**src/rtl/decode_pipe_if.sv**
```systemverilog
// decode_pipe_if -- handshake and field bus around the decode_pipe stage.
//
// Carries the fetch-side push channel (in_valid/in_ready/insn/pc), the
// execute-side pop channel (out_valid/out_ready) and the decoded head-entry
// fields. The master modport is the fetch/execute side that drives the
// instruction and consumes decoded entries. The slave modport is the decode
// stage itself.
//
// Parameters: PC_WIDTH (PC width), XLEN (imm_out width, >= 32),
//             DEPTH (queue entries, power of two, >= 2).
interface decode_pipe_if #(
  parameter int PC_WIDTH = 32,
  parameter int XLEN     = 32,
  parameter int DEPTH    = 2
);
  localparam int CW = $clog2(DEPTH) + 1;

  logic                in_valid;
  logic                in_ready;
  logic [31:0]         insn;
  logic [PC_WIDTH-1:0] pc;
  logic                out_valid;
  logic                out_ready;
  logic [5:0]          opcode_out;
  logic [4:0]          rs_out;
  logic [4:0]          rt_out;
  logic [4:0]          rd_out;
  logic [4:0]          sa_out;
  logic [5:0]          func_out;
  logic [XLEN-1:0]     imm_out;
  logic [PC_WIDTH-1:0] pc_out;
  logic [1:0]          class_out;
  logic                writes_reg_out;
  logic                illegal_out;
  logic [CW-1:0]       count_out;

  modport master (
    output in_valid, insn, pc, out_ready,
    input  in_ready, out_valid, opcode_out, rs_out, rt_out, rd_out, sa_out,
           func_out, imm_out, pc_out, class_out, writes_reg_out, illegal_out,
           count_out
  );

  modport slave (
    input  in_valid, insn, pc, out_ready,
    output in_ready, out_valid, opcode_out, rs_out, rt_out, rd_out, sa_out,
           func_out, imm_out, pc_out, class_out, writes_reg_out, illegal_out,
           count_out
  );
endinterface

```
**src/rtl/decode_pipe.sv**
```systemverilog
// decode_pipe -- elastic MIPS instruction decode stage.
//
// Each accepted instruction is decoded combinationally into canonical fields
// (unused fields forced to zero, immediate extended to XLEN, GPR-write
// classification) and written into the tail of a DEPTH-entry queue. The head
// entry drives the decoded outputs straight from storage.
//
// Ports:
//   clock    rising-edge clock
//   reset_n  synchronous active-low reset (clears queue and all storage)
//   flush    synchronous queue clear; a push in the same cycle is dropped
//   bus      decode_pipe_if.slave: push channel, pop channel, head fields
//
// Build option: define DECODE_ILLEGAL_EN to emit unsupported encodings as
// entries flagged illegal_out=1 (opcode/func kept, other fields 0). Without
// it, unsupported encodings decode as NOP and illegal_out stays 0.
module decode_pipe #(
  parameter int PC_WIDTH = 32,
  parameter int XLEN     = 32,
  parameter int DEPTH    = 2
) (
  input logic          clock,
  input logic          reset_n,
  input logic          flush,
  decode_pipe_if.slave bus
);
  localparam int PW = $clog2(DEPTH);
  localparam int CW = PW + 1;

  typedef struct packed {
    logic [5:0]          op;
    logic [4:0]          rs;
    logic [4:0]          rt;
    logic [4:0]          rd;
    logic [4:0]          sa;
    logic [5:0]          fn;
    logic [XLEN-1:0]     imm;
    logic [PC_WIDTH-1:0] pc;
    logic [1:0]          cls;
    logic                wr;
    logic                ill;
  } entry_t;

  function automatic logic [XLEN-1:0] sext16(input logic [15:0] v);
    return {{(XLEN-16){v[15]}}, v};
  endfunction

  // Branch offsets are word counts, so the byte offset is the sign-extended
  // field shifted left by two.
  function automatic logic [XLEN-1:0] br_off(input logic [15:0] v);
    return {{(XLEN-18){v[15]}}, v, 2'b00};
  endfunction

  function automatic entry_t decode(input logic [31:0] ins);
    entry_t     d;
    logic [5:0] op;
    logic [5:0] fn;
    logic       legal;
    logic       itype;
    logic       wr_rt;
    op    = ins[31:26];
    fn    = ins[5:0];
    d     = '0;
    legal = 1'b1;
    itype = 1'b0;
    wr_rt = 1'b0;
    case (op)
      6'h00: begin
        d.cls = 2'd0;
        d.rs  = ins[25:21];
        d.rt  = ins[20:16];
        d.rd  = ins[15:11];
        d.fn  = fn;
        case (fn)
          6'h18, 6'h19, 6'h1A, 6'h1B: d.rd = '0;           // MULT/DIV write HI/LO
          6'h10, 6'h12: begin                              // MFHI/MFLO
            d.rs = '0;
            d.rt = '0;
          end
          6'h00, 6'h02, 6'h03: begin                       // constant shifts
            d.rs = '0;
            d.sa = ins[10:6];
          end
          6'h08: begin                                     // JR
            d.rt = '0;
            d.rd = '0;
          end
          6'h04, 6'h06, 6'h07, 6'h09,
          6'h20, 6'h21, 6'h22, 6'h23,
          6'h24, 6'h25, 6'h26, 6'h27,
          6'h2A, 6'h2B: ;                                  // sa stays 0
          default: legal = 1'b0;
        endcase
        // rd has already been zeroed for MULT*/DIV*/JR, so a non-zero rd is
        // exactly the GPR-write condition for R-type.
        d.wr = |d.rd;
      end
      6'h01: begin                                         // REGIMM BLTZ/BGEZ
        itype = 1'b1;
        d.imm = br_off(ins[15:0]);
        legal = (ins[20:17] == 4'd0);
      end
      6'h02, 6'h03: begin
        d.cls = 2'd2;
        d.imm = XLEN'(ins[25:0]);
        if (op[0]) begin                                   // JAL links to $31
          d.rd = 5'd31;
          d.wr = 1'b1;
        end
      end
      6'h04, 6'h05, 6'h06, 6'h07: begin
        itype = 1'b1;
        d.imm = br_off(ins[15:0]);
      end
      6'h08, 6'h09, 6'h0A, 6'h0B, 6'h20, 6'h23, 6'h24: begin
        itype = 1'b1;
        wr_rt = 1'b1;
        d.imm = sext16(ins[15:0]);
      end
      6'h0C, 6'h0D, 6'h0E: begin
        itype = 1'b1;
        wr_rt = 1'b1;
        d.imm = XLEN'(ins[15:0]);
      end
      6'h0F: begin
        itype = 1'b1;
        wr_rt = 1'b1;
        d.imm = XLEN'({ins[15:0], 16'h0000});
      end
      6'h28, 6'h2B: begin
        itype = 1'b1;
        d.imm = sext16(ins[15:0]);
      end
      default: legal = 1'b0;
    endcase
    if (itype) begin
      d.cls = 2'd1;
      d.rs  = ins[25:21];
      d.rt  = ins[20:16];
      d.wr  = wr_rt && (ins[20:16] != 5'd0);
    end
    d.op = op;
    if (!legal) begin
      d = '0;
`ifdef DECODE_ILLEGAL_EN
      d.op  = op;
      d.fn  = fn;
      d.ill = 1'b1;
      d.cls = (op == 6'h00) ? 2'd0 : ((op == 6'h02 || op == 6'h03) ? 2'd2 : 2'd1);
`else
      d.cls = 2'd3;
`endif
    end
    if (ins == 32'h0000_0000) begin
      d     = '0;
      d.cls = 2'd3;
    end
    return d;
  endfunction

  entry_t        mem_q [DEPTH];
  logic [PW-1:0] wr_ptr_q, wr_ptr_d;
  logic [PW-1:0] rd_ptr_q, rd_ptr_d;
  logic [CW-1:0] count_q, count_d;
  logic          push;
  logic          pop;
  entry_t        new_entry;
  entry_t        head;

  // Ready depends only on registered occupancy: a full queue never accepts,
  // even when the head is being consumed in the same cycle.
  assign bus.in_ready  = reset_n && (count_q < CW'(DEPTH));
  assign bus.out_valid = (count_q != '0);
  assign push          = bus.in_valid && bus.in_ready && !flush;
  assign pop           = bus.out_valid && bus.out_ready && !flush;

  always_comb begin
    new_entry    = decode(bus.insn);
    new_entry.pc = bus.pc;
    wr_ptr_d     = wr_ptr_q;
    rd_ptr_d     = rd_ptr_q;
    count_d      = count_q;
    if (flush) begin
      wr_ptr_d = '0;
      rd_ptr_d = '0;
      count_d  = '0;
    end else begin
      // DEPTH is a power of two, so pointer overflow is the modulo wrap.
      if (push) wr_ptr_d = wr_ptr_q + 1'b1;
      if (pop)  rd_ptr_d = rd_ptr_q + 1'b1;
      count_d = count_q + CW'(push) - CW'(pop);
    end
  end

  always_ff @(posedge clock) begin
    if (!reset_n) begin
      wr_ptr_q <= '0;
      rd_ptr_q <= '0;
      count_q  <= '0;
      for (int i = 0; i < DEPTH; i++) mem_q[i] <= '0;
    end else begin
      wr_ptr_q <= wr_ptr_d;
      rd_ptr_q <= rd_ptr_d;
      count_q  <= count_d;
      if (push) mem_q[wr_ptr_q] <= new_entry;
    end
  end

  assign head               = mem_q[rd_ptr_q];
  assign bus.opcode_out     = head.op;
  assign bus.rs_out         = head.rs;
  assign bus.rt_out         = head.rt;
  assign bus.rd_out         = head.rd;
  assign bus.sa_out         = head.sa;
  assign bus.func_out       = head.fn;
  assign bus.imm_out        = head.imm;
  assign bus.pc_out         = head.pc;
  assign bus.class_out      = head.cls;
  assign bus.writes_reg_out = head.wr;
  assign bus.illegal_out    = head.ill;
  assign bus.count_out      = count_q;
endmodule

```
**src/flat_wrapper.sv**
```systemverilog
// flat-port wrapper written by rule: the top's interface ports become plain ports
module decode_pipe_flat 
#(
  parameter int PC_WIDTH = 32,
  parameter int XLEN     = 32,
  parameter int DEPTH    = 2
)
  (clock, reset_n, flush, bus_in_valid, bus_insn, bus_pc, bus_out_ready, bus_in_ready, bus_out_valid, bus_opcode_out, bus_rs_out, bus_rt_out, bus_rd_out, bus_sa_out, bus_func_out, bus_imm_out, bus_pc_out, bus_class_out, bus_writes_reg_out, bus_illegal_out, bus_count_out);
  decode_pipe_if #(.PC_WIDTH(PC_WIDTH), .XLEN(XLEN), .DEPTH(DEPTH)) bus_i ();
  input logic clock;
  input logic reset_n;
  input logic flush;
  input wire logic [$bits(bus_i.in_valid)-1:0] bus_in_valid;
  input wire logic [$bits(bus_i.insn)-1:0] bus_insn;
  input wire logic [$bits(bus_i.pc)-1:0] bus_pc;
  input wire logic [$bits(bus_i.out_ready)-1:0] bus_out_ready;
  output wire logic [$bits(bus_i.in_ready)-1:0] bus_in_ready;
  output wire logic [$bits(bus_i.out_valid)-1:0] bus_out_valid;
  output wire logic [$bits(bus_i.opcode_out)-1:0] bus_opcode_out;
  output wire logic [$bits(bus_i.rs_out)-1:0] bus_rs_out;
  output wire logic [$bits(bus_i.rt_out)-1:0] bus_rt_out;
  output wire logic [$bits(bus_i.rd_out)-1:0] bus_rd_out;
  output wire logic [$bits(bus_i.sa_out)-1:0] bus_sa_out;
  output wire logic [$bits(bus_i.func_out)-1:0] bus_func_out;
  output wire logic [$bits(bus_i.imm_out)-1:0] bus_imm_out;
  output wire logic [$bits(bus_i.pc_out)-1:0] bus_pc_out;
  output wire logic [$bits(bus_i.class_out)-1:0] bus_class_out;
  output wire logic [$bits(bus_i.writes_reg_out)-1:0] bus_writes_reg_out;
  output wire logic [$bits(bus_i.illegal_out)-1:0] bus_illegal_out;
  output wire logic [$bits(bus_i.count_out)-1:0] bus_count_out;
  assign bus_i.in_valid = bus_in_valid;
  assign bus_i.insn = bus_insn;
  assign bus_i.pc = bus_pc;
  assign bus_i.out_ready = bus_out_ready;
  assign bus_in_ready = bus_i.in_ready;
  assign bus_out_valid = bus_i.out_valid;
  assign bus_opcode_out = bus_i.opcode_out;
  assign bus_rs_out = bus_i.rs_out;
  assign bus_rt_out = bus_i.rt_out;
  assign bus_rd_out = bus_i.rd_out;
  assign bus_sa_out = bus_i.sa_out;
  assign bus_func_out = bus_i.func_out;
  assign bus_imm_out = bus_i.imm_out;
  assign bus_pc_out = bus_i.pc_out;
  assign bus_class_out = bus_i.class_out;
  assign bus_writes_reg_out = bus_i.writes_reg_out;
  assign bus_illegal_out = bus_i.illegal_out;
  assign bus_count_out = bus_i.count_out;
  decode_pipe #(.PC_WIDTH(PC_WIDTH), .XLEN(XLEN), .DEPTH(DEPTH)) u_core (.clock(clock), .reset_n(reset_n), .flush(flush), .bus(bus_i));
endmodule
```
**config.mk**
```make
export PLATFORM = asap7
export DESIGN_NAME = decode_pipe_flat
export DESIGN_NICKNAME = d
export VERILOG_FILES = /design/src/rtl/decode_pipe_if.sv /design/src/rtl/decode_pipe.sv /design/src/flat_wrapper.sv
export SDC_FILE = /design/constraint.sdc
export NUM_CORES = 1
export LEC_CHECK = 0
export ABC_CLOCK_PERIOD_IN_PS = 220
export BUFFER_PORTS_ARGS = -buffer_cell BUFx2_ASAP7_75t_R
export CAP_MARGIN = 20
export CORE_UTILIZATION = 55
export CORNER = BC
export DETAILED_ROUTE_END_ITERATION = 8
export GPL_TIMING_DRIVEN = 0
export PLACE_DENSITY = 0.79
export SLEW_MARGIN = 0
export SYNTH_ARGS = -nofsm -noshare
export SYNTH_HDL_FRONTEND = slang
export SYNTH_SLANG_ARGS = --single-unit
```
**constraint.sdc**
```tcl
# times in ps, capacitances in fF
create_clock -name clock -period 220 [get_ports clock]
set_input_delay 0 -clock clock [delete_from_list [all_inputs] [get_ports clock]]
set_output_delay 0 -clock clock [all_outputs]
set_load 1 [all_outputs]
```
* Yosys cells after proc, flatten, opt, wreduce, memory -nomap -nowiden
Memory sizes are Yosys's and may differ from the RTL's. A register that Yosys moved wholly into a read port is not among the register bits.
Index checks and enable logic that the tools add are counted.
** Storage, ports and cells
- Output and inout port bits :: 104
- Memories kept :: 1
- Bits in writable memories :: 200
- Word-level logic and storage cells :: 110
- Register bits after elaboration :: 4
- Bits of input ports :: 69
** Cells by class
- Magnitude comparators :: 1
- Add/subtract/negate cells :: 4
- Equality and inequality tests :: 43
- Reductions and logical operators :: 28
- Mux-type cells :: 29
- Bitwise operators :: 1
** Memories
- u_core.mem_q :: depth 2, width 100, rd ports 1, clocked after Yosys merged registers in 1, wr ports 2, RTL line decode_pipe.sv:161 : entry_t mem_q [DEPTH];
** Operators by type and width (count)
- $mux 100 :: 3
- $pmux 32 s5 :: 1
- $reduce_or 100->1 :: 1
- $eq 6x6->1 const B :: 15
- $eq 6x4->1 const B :: 10
- $eq 6x3->1 const B :: 7
- $eq 6x5->1 const B :: 6
- $logic_not 32->1 :: 1
- $mux 5 :: 6
- $eq 6x2->1 const B :: 4
- $reduce_or 24->1 :: 1
- $mux 10 :: 2
- $reduce_or 5->1 :: 4
- $reduce_or 19->1 :: 1
- $reduce_or 18->1 :: 1
- $logic_not 6->1 :: 2
- $mux 1 :: 12
- $mux 11 :: 1
- $reduce_or 11->1 :: 1
- $pmux 5 s2 :: 1
- $reduce_or 3->1 :: 3
- $reduce_or 9->1 :: 1
- $eq 6x1->1 const B :: 1
- $logic_and 1x1->1 :: 6
- other kinds (13) :: 15

* Longest topological paths before layout
Gate-level depths: netlist of the first run.
- Depth in word-level cells :: 10
- Depth in mapped cells :: 9

* Worst setup path before layout of the first run
No wires, ideal clock.
- Kind :: register -> register
- Start point :: register u_core.count_q[1], in the netlist u_core.bus.count_out[1]
- End point :: memory u_core.mem_q[0][1] (netlist name)
- Stages on the path, launching flop included :: 8
- Arrival time :: 187.9 ps
- Required time :: 208.4 ps
- Path buffers :: 3
- Slack :: 20.5 ps
- Cell sequence :: DFFHQNx1 NAND2x1 OR4x1 BUFx2 NAND2x1 BUFx3 BUFx3 OAI22x1
** RTL lines
- start: declaration :: RTL line decode_pipe.sv:164 : logic [CW-1:0] count_q, count_d;
- start signal: assignment :: RTL line decode_pipe.sv:204 : count_q <= count_d;
- end: declaration :: RTL line decode_pipe.sv:161

==> results by group, run 1 <==
Die
  • IO Pins: 173
  • Core area: 248 um2
  • Cell Rows: 58
  • Die Ht: 17.9 um
  • Die Footprint: 320 um2
  • DIE WIDTH: 17.9 um
  • Starting Density: 0.560

Setup path
  • Crit-path max FO: 10
  • Reg-to-Reg End: u_core.mem_q[1][71]
  • Setup crit end kind: primary output
  • Worst Path Arrival: 220 ps
  • Worst R2R Path Depth: 7
  • WS Path Type: flip-flop to primary output
  • Startpoint types: flip-flop
  • CP Data Required Time: 220 ps
  • Reg-to-reg startpoint: u_core.bus.count_out[1]
  • R2R Setup Slk: 3 ps

STA
  • F_max: 4550 MHz
  • WHS: 1.97 ps
  • Worst clock skew: 2.75 ps
  • Fin. Hold Viols: 0
  • Period minus WS final: 220 ps
  • Worst Tran Pin Value: 88.8 ps
  • Final Max Tran Viols: 0
  • Slew headroom: 0.722
  • Tcrit/Tclk final: 0.999
  • Final setup vio count: 0

CTS
  • Sink Count: 201
  • CTS tree: built
  • Clock Pin Slew Worst Setup and Hold Paths: 13 ps
  • Total CTS buffers: 24
  • Skew-Pair Late Insertion Delay: 70 ps
  • CTS H-tree depth: 1
  • Maximum clock path buffer count: 3
  • Clk root buf: BUFx4

Route
  • Via/cell ratio: 7.25
  • Routed Antenna Nets: 0
  • M4 routed WL: 570 um
  • Total Wirelength: 4.19 mm
  • Wire length on M3: 2.15 mm
  • Wire per inst: 2.32 um
  • Drt initial violations: 272
  • Vias: 13100
  • Drt pass-1 iters: 4
  • Routed length on M2: 1.29 mm
  • # DRC: 0

Power
  • Reg power frac: 0.452
  • Combinational Power Share: 0.165
  • PD cells: 16600 nW/um2
  • Worst VDD drop: 0.00871 V
  • Leak: 128 nW
  • Int Pwr: 2.39 mW
  • Net Sw Frac: 0.246
  • Net load switching power: 779 uW
  • Clock share of power: 0.383

Logic synthesis
  • Synth area leader: DFFHQNx1
  • Primary FF master, synth: DFFHQNx1
  • Post-synth top area share: 0.422
  • Count of state elements after synthesis: 201
  • Synth unique cells: 35
  • Async set-reset flop share out of synthesis: 0
  • Mapped Cells: 1085
  • Post-Syn Area: 139 um2
  • Syn. warnings: 1
  • Syn avg cell area: 0.128 um2
  • Sequential area share after synthesis: 0.422
  • Top-count cell post-synth: DFFHQNx1
  • Top post-synthesis cells by area: DFFHQNx1, OA21x2, OAI22x1, NAND2x1, INVx1
  • List of most frequent post-synthesis cells: DFFHQNx1, INVx1, OA21x2

GRT
  • First-pass GRT wire length: 5.90 mm
  • Largest net degree at the start of global routing: 12
  • Total GRT Usage: 0.142
  • Vias in the first global route: 11400
  • Gr ovfl total: 0

Hold path
  • HP Class: primary input to flip-flop
  • HP Start: bus_insn[4]
  • Hold Path Stages: 6
  • Worst Hold Path EP: u_core.mem_q[1][42]

Cells and area
  • Share of cells above drive strength 1: 0.496
  • FF+latch area: 58.6 um2
  • P&R area growth vs syn: 37.4%
  • Final-layout fill cell count: 1044
  • Post-layout net count: 1743
  • Area of the multi-input gates: 64.7 um2
  • Antenna cells: 0
  • Final Core Density: 0.769

Placed design
  • # port buffers: 156
  • Placer congestion estimate: 0.573
  • Post-DP HPWL: 2.38 mm

Run status
  • Status: complete, no violations

Flow run
  • Max-Cap Viols: 0
[worst max-delay path: stages, from the launching register on]
cell and delay, ps:
DFFHQNx1 38, BUFx6f 18, BUFx12f 16, BUFx6f 22, NAND2x1 10, OA21x2 17, BUFx2 13
[worst max path at each step]
stage,end,from,cells after the start
finish,bus_imm_out[24],flip-flop,6
global route,bus_imm_out[24],flip-flop,6
CTS,bus_opcode_out[0],flip-flop,6
detailed placement,u_core.mem_q[0][95],u_core.bus.count_out[1],7
global placement,u_core.mem_q[0][94],u_core.bus.count_out[1],7
floorplan,u_core.mem_q[0][1],u_core.bus.count_out[1],7
[per-stage QoR]
stage | cells | cell area [um2] | power, mW | setup slack [ps] | setup TNS [ps]
after floorplan | 1086 | 139 | 1.73 | 20.5 | 0
after global placement | 1358 | 154 | 1.83 | -3.42 | -26.2
after detailed placement | 1358 | 154 | 1.83 | -3.65 | -29.2
after CTS | 1683 | 181 | 3.09 | 0.0746 | 0
after global routing | 1806 | 191 | 3.22 | -6.48 | -88.3
final | 1806 | 191 | 3.17 | 0.158 | 0
[layout by cell type, fill, tap and decap left out, types with 2 or more instances in the layout]
cell type  netlist  final
NAND2x1        109    109
AOI21x1         14     14
BUFx4            0      3
BUFx3            9     16
OR3x1            8      8
NAND2x2          3      3
TIELOx1          1      2
INVx1          172    172
AND2x2          12     12
BUFx12           0      4
OA21x2         110    110
DFFHQNx1       201    200
BUFx8            0     22
AOI22x1         15     15
BUFx4f           1      8
BUFx6f           6     12
BUFx12f          1      4
AND4x1           4      4
BUFx2           80    632
AO21x1          84     84
AND3x1          77     77
XNOR2x2          2      2
OAI22x1         74     74
OAI21x1          6      6
OR4x1           12     12
AO22x1           2      2
AO32x1          50     50
AOI221x1         9      9
OR2x2            5      5
NOR2x1          10     10
[power groups by stage]
| stage | Sequential, mW | Combinational, mW | Clock, mW |
|---|---|---|---|
| floorplan | 1.47 | 0.257 | 0 |
| global placement | 1.47 | 0.358 | 0 |
| detailed placement | 1.47 | 0.359 | 0 |
| CTS | 1.43 | 0.462 | 1.20 |
| global route | 1.43 | 0.539 | 1.25 |
| finish | 1.43 | 0.522 | 1.21 |
[area by class of cell]
type	instances	area share
Timing Repair Buffer	563	0.215
Multi-Input combinational cell	614	0.340
Tap cell	116	0.0177
Sequential cell	201	0.308
Inverter	172	0.0395
Buffer	96	0.0470
Tie cell	2	0.000459
Clock buffer	42	0.0328
[per-layer routing]
metal  up-vias  GRT usage  share of wire
M7           -          0              0
M6           0          0        0.00072
M5           4     0.0404          0.042
M4         186     0.0320           0.14
M3        1163      0.305           0.51
M2        6866      0.311           0.31
M1        4878          -              -
[flip-flops by register name, indices dropped and copies added (netlist names), named ones only]
name / count
u_core.rd_ptr_q: 1
u_core.bus.count_out: 2
u_core.wr_ptr_q: 1
u_core.mem_q: 196
[timing repair]
item                       in CTS  in global routing
setup buffers                   0                  2
hold endpoints to repair      201                157
gates resized for setup        23                 17
gates cloned                    0                  0
hold buffers                  283                122
setup endpoints to repair      94                102
[logic make-up (layout without fill, tap and decap cells)]
logic type / count (synthesis) / after routing / share of synthesized area
AO/OA/AOI/OAI: 368 / 368 / 0.306
XOR/XNOR: 3 / 3 / 0.00357
buffers and inverters: 269 / 873 / 0.111
flip-flops: 201 / 201 / 0.422
other: 1 / 2 / 0.000315
AND/OR/NAND/NOR: 243 / 243 / 0.157
No activity file was read; power rests on OpenSTA's default activity.
==> run 2, diff against run 1 <==
ABC_CLOCK_PERIOD_IN_PS = unset   (was 220)
CORE_ASPECT_RATIO = 1.4   (was unset)
SETUP_SLACK_MARGIN = 10.0   (was unset)
==> results by group, run 2 (same netlist as run 1, synthesis figures left out) <==
Run status
  • Status: complete, no violations

STA
  • Worst Tran Pin Value: 90.5 ps (+1.68 ps)
  • Period minus WS final: 211 ps (-9.24 ps)
  • Fin. Hold Viols: 0 (unchanged)
  • Final setup vio count: 0 (unchanged)
  • Worst clock skew: 4.07 ps (+1.32 ps)
  • F_max: 4750 MHz (+4.4%)
  • RSZ-0062 raised after global routing: yes
  • Final Max Tran Viols: 0 (unchanged)
  • Slew headroom: 0.717 (-0.00526)
  • Tcrit/Tclk final: 0.957 (-0.0420)

GRT
  • Gr ovfl total: 0 (unchanged)
  • Total GRT Usage: 0.143 (+0.000684)
  • First-pass GRT wire length: 5.93 mm (+0.53%)
  • Vias in the first global route: 11600 (+1.0%)
  • Largest net degree at the start of global routing: 13 (+1)

Route
  • Wire length on M3: 2.23 mm (+3.9%)
  • Total Wirelength: 4.05 mm (-3.5%)
  • Vias: 12700 (-2.7%)
  • Via/cell ratio: 7.15 (-1.4%)
  • Wire per inst: 2.27 um (-2.2%)
  • Routed Antenna Nets: 0 (unchanged)
  • Drt pass-1 iters: 4 (unchanged)
  • M4 routed WL: 459 um (-19%)
  • # DRC: 0 (unchanged)
  • Routed length on M2: 1.20 mm (-6.9%)
  • Drt initial violations: 252 (-7.4%)

Setup path
  • Reg-to-reg startpoint: u_core.bus.count_out[1]
  • Setup crit end kind: primary output
  • Worst Path Arrival: 211 ps (-9 ps)
  • Startpoint types: flip-flop
  • Crit-path max FO: 10 (unchanged)
  • WS Path Type: flip-flop to primary output
  • R2R Setup Slk: 13 ps (+10 ps)
  • CP Data Required Time: 220 ps (about the same)
  • Reg-to-Reg End: u_core.mem_q[0][95]
  • Worst R2R Path Depth: 7 (unchanged)

Die
  • Starting Density: 0.556 (-0.00386)
  • Core area: 249 um2 (+0.69%)
  • DIE WIDTH: 15.4 um (-14%)
  • Cell Rows: 69 (+19%)
  • IO Pins: 173 (unchanged)
  • Die Ht: 20.8 um (+16%)
  • Die Footprint: 321 um2 (+0.28%)

Hold path
  • HP Start: bus_insn[22]
  • HP Class: primary input to flip-flop
  • Hold Path Stages: 6 (unchanged)
  • Worst Hold Path EP: u_core.mem_q[1][90]

Placed design
  • DP Area: 154 um2 (+0.42%)
  • Post-DP HPWL: 2.43 mm (+2.3%)
  • # port buffers: 156 (unchanged)
  • Placed cell count: 1380 (+1.6%)
  • Placer congestion estimate: 0.592 (+3.4%)

Power
  • Worst VDD drop: 0.00563 V (-35%)
  • Leak: 126 nW (-2.0%)
  • PnR Total Power: 3.06 mW (-3.4%)
  • PD cells: 16300 nW/um2 (-2.0%)

Cells and area
  • Top reg by flops: u_core.mem_q
  • Max FFs per register: 196 (unchanged)
  • P&R area growth vs syn: 35.4%
  • Fin cells: 1782 (-1.3%)
  • Final Instance Area: 188 um2 (-1.4%)
  • Most common cell after layout, fill and taps aside: BUFx2
  • Share of cells above drive strength 1: 0.483 (-0.0135)
  • Antenna cells: 0 (unchanged)
  • Post-layout net count: 1698 (-2.6%)
  • Final-layout fill cell count: 1128 (+8.0%)
  • Commonest cells after routing, fill and taps aside: BUFx2, DFFHQNx1, INVx1

CTS
  • Clock Pin Slew Worst Setup and Hold Paths: 13 ps (about the same)
  • CTS H-tree depth: 1 (unchanged)
  • Skew-Pair Late Insertion Delay: 69 ps (about the same)
  • Clk root buf: BUFx4
  • Total CTS buffers: 22 (-8.3%)
  • Maximum clock path buffer count: 3 (unchanged)
  • CTS tree: built
  • Sink Count: 201 (unchanged)

Flow run
  • Max-Cap Viols: 0 (unchanged)
[run 2: changes by cell type in the layout (fill, tap and decap cells not counted), moves of 2 or more]
cell / delta
BUFx4f: +6
BUFx8: -2
BUFx12: -4
BUFx3: -3
BUFx2: -45
[run 2: worst max-delay path, stage by stage, from the launching register on]
cell and delay, ps:
DFFHQNx1 39, BUFx6f 18, BUFx6f 20, BUFx4f 20, OA21x2 21, BUFx2 15
[run 2: final cells by class]
| class | count | area (um2) | area share |
|---|---|---|---|
| Buffer | 97 | 9.30 | 0.0495 |
| Clock buffer | 39 | 5.64 | 0.0300 |
| Inverter | 172 | 7.52 | 0.0400 |
| Multi-Input combinational cell | 614 | 64.8 | 0.345 |
| Sequential cell | 201 | 58.6 | 0.312 |
| Tap cell | 138 | 4.02 | 0.0214 |
| Tie cell | 2 | 0.0875 | 0.000466 |
| Timing Repair Buffer | 519 | 37.9 | 0.202 |
[run 2: routing by layer]
metal / vias up / global-route usage / share of wire
M1: 4788 / - / -
M2: 6789 / 0.285 / 0.30
M3: 988 / 0.335 / 0.55
M4: 180 / 0.0290 / 0.11
M5: 0 / 0.0356 / 0.038
M6: 0 / 0 / 0
M7: - / 0 / 0
[run 2: through the flow]
stage / hold slack, ps / worst slack, ps / utilization / setup TNS [ps]
after floorplan: 2.62 / 20.5 / - / 0
after global placement: 16.7 / -1.50 / 0.618 / -6.89
after detailed placement: 16.8 / -3.00 / 0.618 / -19.4
after global routing: -0.245 / 2.08 / 0.753 / 0
after CTS: -44.7 / 10.2 / 0.728 / 0
final: 0.174 / 9.40 / 0.753 / 0
[run 2: worst max path at each step]
stage                       startpoint  cells past startpoint                   to  slack (ps)
2_1_floorplan  u_core.bus.count_out[1]                      7   u_core.mem_q[0][1]          21
3_3_place_gp   u_core.bus.count_out[1]                      7  u_core.mem_q[0][97]          -1
3_5_place_dp   u_core.bus.count_out[1]                      7  u_core.mem_q[0][96]          -3
4_1_cts        u_core.bus.count_out[1]                      7  u_core.mem_q[0][96]          10
5_1_grt                      flip-flop                      6        bus_rd_out[0]           2
6_report                     flip-flop                      5        bus_sa_out[3]           9
[run 2: what timing repair did]
item                                   in CTS  in global routing
hold buffers                              285                 76
cloned                                      1                  0
endpoints found under the hold margin     201                144
setup buffers                               0                  1
resized for setup                          35                 15
setup endpoints to repair                 124                103
[run 2: power breakdown]
part	switching, mW	total (mW)	internal (mW)
clock network	0.493	1.12	0.625
logic	0.249	0.511	0.262
registers	0.0167	1.43	1.41
total	0.759	3.06	2.30
==> run 3, diff against run 2 <==
CELL_PAD_IN_SITES_DETAIL_PLACEMENT = 1   (was unset)
CELL_PAD_IN_SITES_GLOBAL_PLACEMENT = 2   (was unset)
CORE_UTILIZATION = 37   (was 55)
PLACE_DENSITY = unset   (was 0.79)
PLACE_DENSITY_LB_ADDON = 0.1   (was unset)
==> results by group, run 3 (same netlist as run 1, synthesis figures left out) <==
Hold path
  • HP Class: primary input to flip-flop

STA
  • Worst clock skew: 6.03 ps (+1.96 ps)
  • Final Max Tran Viols: 0 (unchanged)
  • RSZ-0062 raised after global routing: yes
  • Fin. Hold Viols: 2 (+2)
  • Period minus WS final: 207 ps (-3.49 ps)
  • Final setup vio count: 0 (unchanged)
  • F_max: 4830 MHz (+1.7%)
  • Slew headroom: 0.703 (-0.0146)
  • WHS: -1.65 ps (-1.83 ps)
  • Final worst setup slack: 12.9 ps (+3.49 ps)
  • Tcrit/Tclk final: 0.941 (-0.0159)
  • Worst Tran Pin Value: 95.2 ps (+4.66 ps)

GRT
  • M4 Usage GRT: 0.0214 (-0.00753)
  • Gr ovfl total: 0 (unchanged)
  • Vias in the first global route: 11400 (-1.4%)
  • Total GRT Usage: 0.109 (-0.0333)
  • Grt peak-use layer: M3
  • Largest net degree at the start of global routing: 24 (+11)
  • M3 Track Usage GR: 0.255 (-0.0792)
  • GR Layer Usage M2: 0.229 (-0.0566)
  • First-pass GRT wire length: 6.29 mm (+6.0%)

Die
  • Starting Density: 0.375 (-0.181)
  • DIE WIDTH: 18.4 um (+19%)
  • Core area: 370 um2 (+48%)
  • Die Footprint: 458 um2 (+43%)
  • Cell Rows: 84 (+22%)
  • Die Ht: 24.9 um (+20%)
  • IO Pins: 173 (unchanged)

Placed design
  • Placer congestion estimate: 0.562 (-5.1%)
  • Post-DP HPWL: 2.88 mm (+18%)
  • # port buffers: 156 (unchanged)
  • Pre-CTS WS: -7.37 ps (-4.37 ps)

Cells and area
  • Final Core Density: 0.500 (-0.253)
  • Most common cell after layout, fill and taps aside: BUFx2
  • P&R area growth vs syn: 33.3%
  • Top reg by flops: u_core.mem_q
  • Antenna cells: 0 (unchanged)
  • Commonest cells after routing, fill and taps aside: BUFx2, DFFHQNx1, INVx1
  • Post-layout net count: 1662 (-2.1%)
  • Share of cells above drive strength 1: 0.468 (-0.0152)
  • Max FFs per register: 196 (unchanged)

CTS
  • Skew-Pair Late Insertion Delay: 62 ps (-8 ps)
  • Total CTS buffers: 12 (-45%)
  • CTS H-tree depth: 1 (unchanged)
  • CTS tree: built
  • Maximum clock path buffer count: 3 (unchanged)
  • Sink Count: 201 (unchanged)
  • Clock Pin Slew Worst Setup and Hold Paths: 17 ps (+5 ps)
  • Clk root buf: BUFx8

Route
  • # DRC: 0 (unchanged)
  • Drt initial violations: 189 (-25%)
  • Vias: 12000 (-6.1%)
  • Routed Antenna Nets: 0 (unchanged)
  • Total Wirelength: 4.33 mm (+6.9%)
  • Wire per inst: 2.45 um (+7.9%)
  • Via/cell ratio: 6.78 (-5.2%)
  • Drt pass-1 iters: 4 (unchanged)

Setup path
  • CP most frequent cell: BUFx2
  • Crit-path max FO: 10 (unchanged)
  • CP Data Required Time: 277 ps (+57 ps)
  • WS Path Type: flip-flop to flip-flop
  • CP max-delay cell: DFFHQNx2
  • Setup crit end kind: flip-flop
  • Crit path cell chain: NAND2x2 > OR4x1 > BUFx2 > BUFx2 > BUFx2 > AO32x1
  • Worst Path Arrival: 264 ps (+54 ps)
  • Startpoint types: flip-flop
  • Crit path largest cell delay: 49 ps (+11 ps)

Power
  • PD cells: 15800 nW/um2 (-3.2%)
  • Worst VDD drop: 0.0110 V (+96%)
  • Leak: 123 nW (-2.3%)

Run status
  • Failing checks: hold timing
  • Status: finished with violations

Flow run
  • Max-Cap Viols: 0 (unchanged)
-- run 3: cell type report --
cell class / count / area (um2)
plain buffers: 97 / 8.95
fillers: 2718 / 185
flip-flops and latches: 201 / 58.6
well taps: 168 / 4.90
tie cells: 2 / 0.0875
clock buffers: 18 / 4.14
repair buffers: 493 / 36.0
inverters: 172 / 7.52
multi-input cells: 614 / 64.8
-- run 3: what timing repair did --
item | 4_1_cts | 5_1_grt
setup buffers | 0 | 1
hold buffers | 287 | 48
endpoints found under the hold margin | 201 | 84
gates resized for setup | 25 | 16
gates cloned | 0 | 1
endpoints found under the setup margin | 135 | 131
-- run 3: through the flow --
| step | setup TNS [ps] | power (mW) | instances | area [um2] |
|---|---|---|---|---|
| global route | 0 | 2.98 | 1765 | 185 |
| detailed placement | -63.2 | 1.84 | 1410 | 155 |
| CTS | 0 | 2.91 | 1715 | 181 |
| finish | 0 | 2.91 | 1765 | 185 |
| floorplan | 0 | 1.73 | 1086 | 139 |
| global placement | -66.5 | 1.84 | 1410 | 155 |
-- run 3: final timing paths --
path,cells past startpoint,end,from,slack [ps]
worst max register to register,6,u_core.mem_q[1][74],u_core.bus.count_out[1],13
worst max-delay path,6,u_core.mem_q[1][74],u_core.bus.count_out[1],13
worst min register to register,1,u_core.mem_q[1][43],u_core.mem_q[1][43],36
worst min-delay path,6,u_core.mem_q[0][52],bus_insn[30],-2
-- run 3: metal layers --
layer / routed length, um / share of wire / vias up
M2: 1620 / 0.37 / 6650
M1: - / - / 4705
M7: 0 / 0 / -
M3: 2350 / 0.54 / 521
M5: 95 / 0.022 / 0
M6: 0 / 0 / 0
M4: 263 / 0.061 / 95
-- run 3: worst max-delay path, delay by kind of cell (launching register included) --
kind / cells / cell delay, ps
buffers and inverters: 3 / 80
flip-flops: 1 / 49
AND/OR/NAND/NOR: 2 / 38
AO/OA/AOI/OAI: 1 / 28
-- run 3: where the power goes --
group | internal, mW | switching, mW | total (mW)
clock network | 0.510 | 0.480 | 0.989
registers | 1.41 | 0.0159 | 1.43
logic | 0.254 | 0.246 | 0.500
total | 2.17 | 0.742 | 2.91
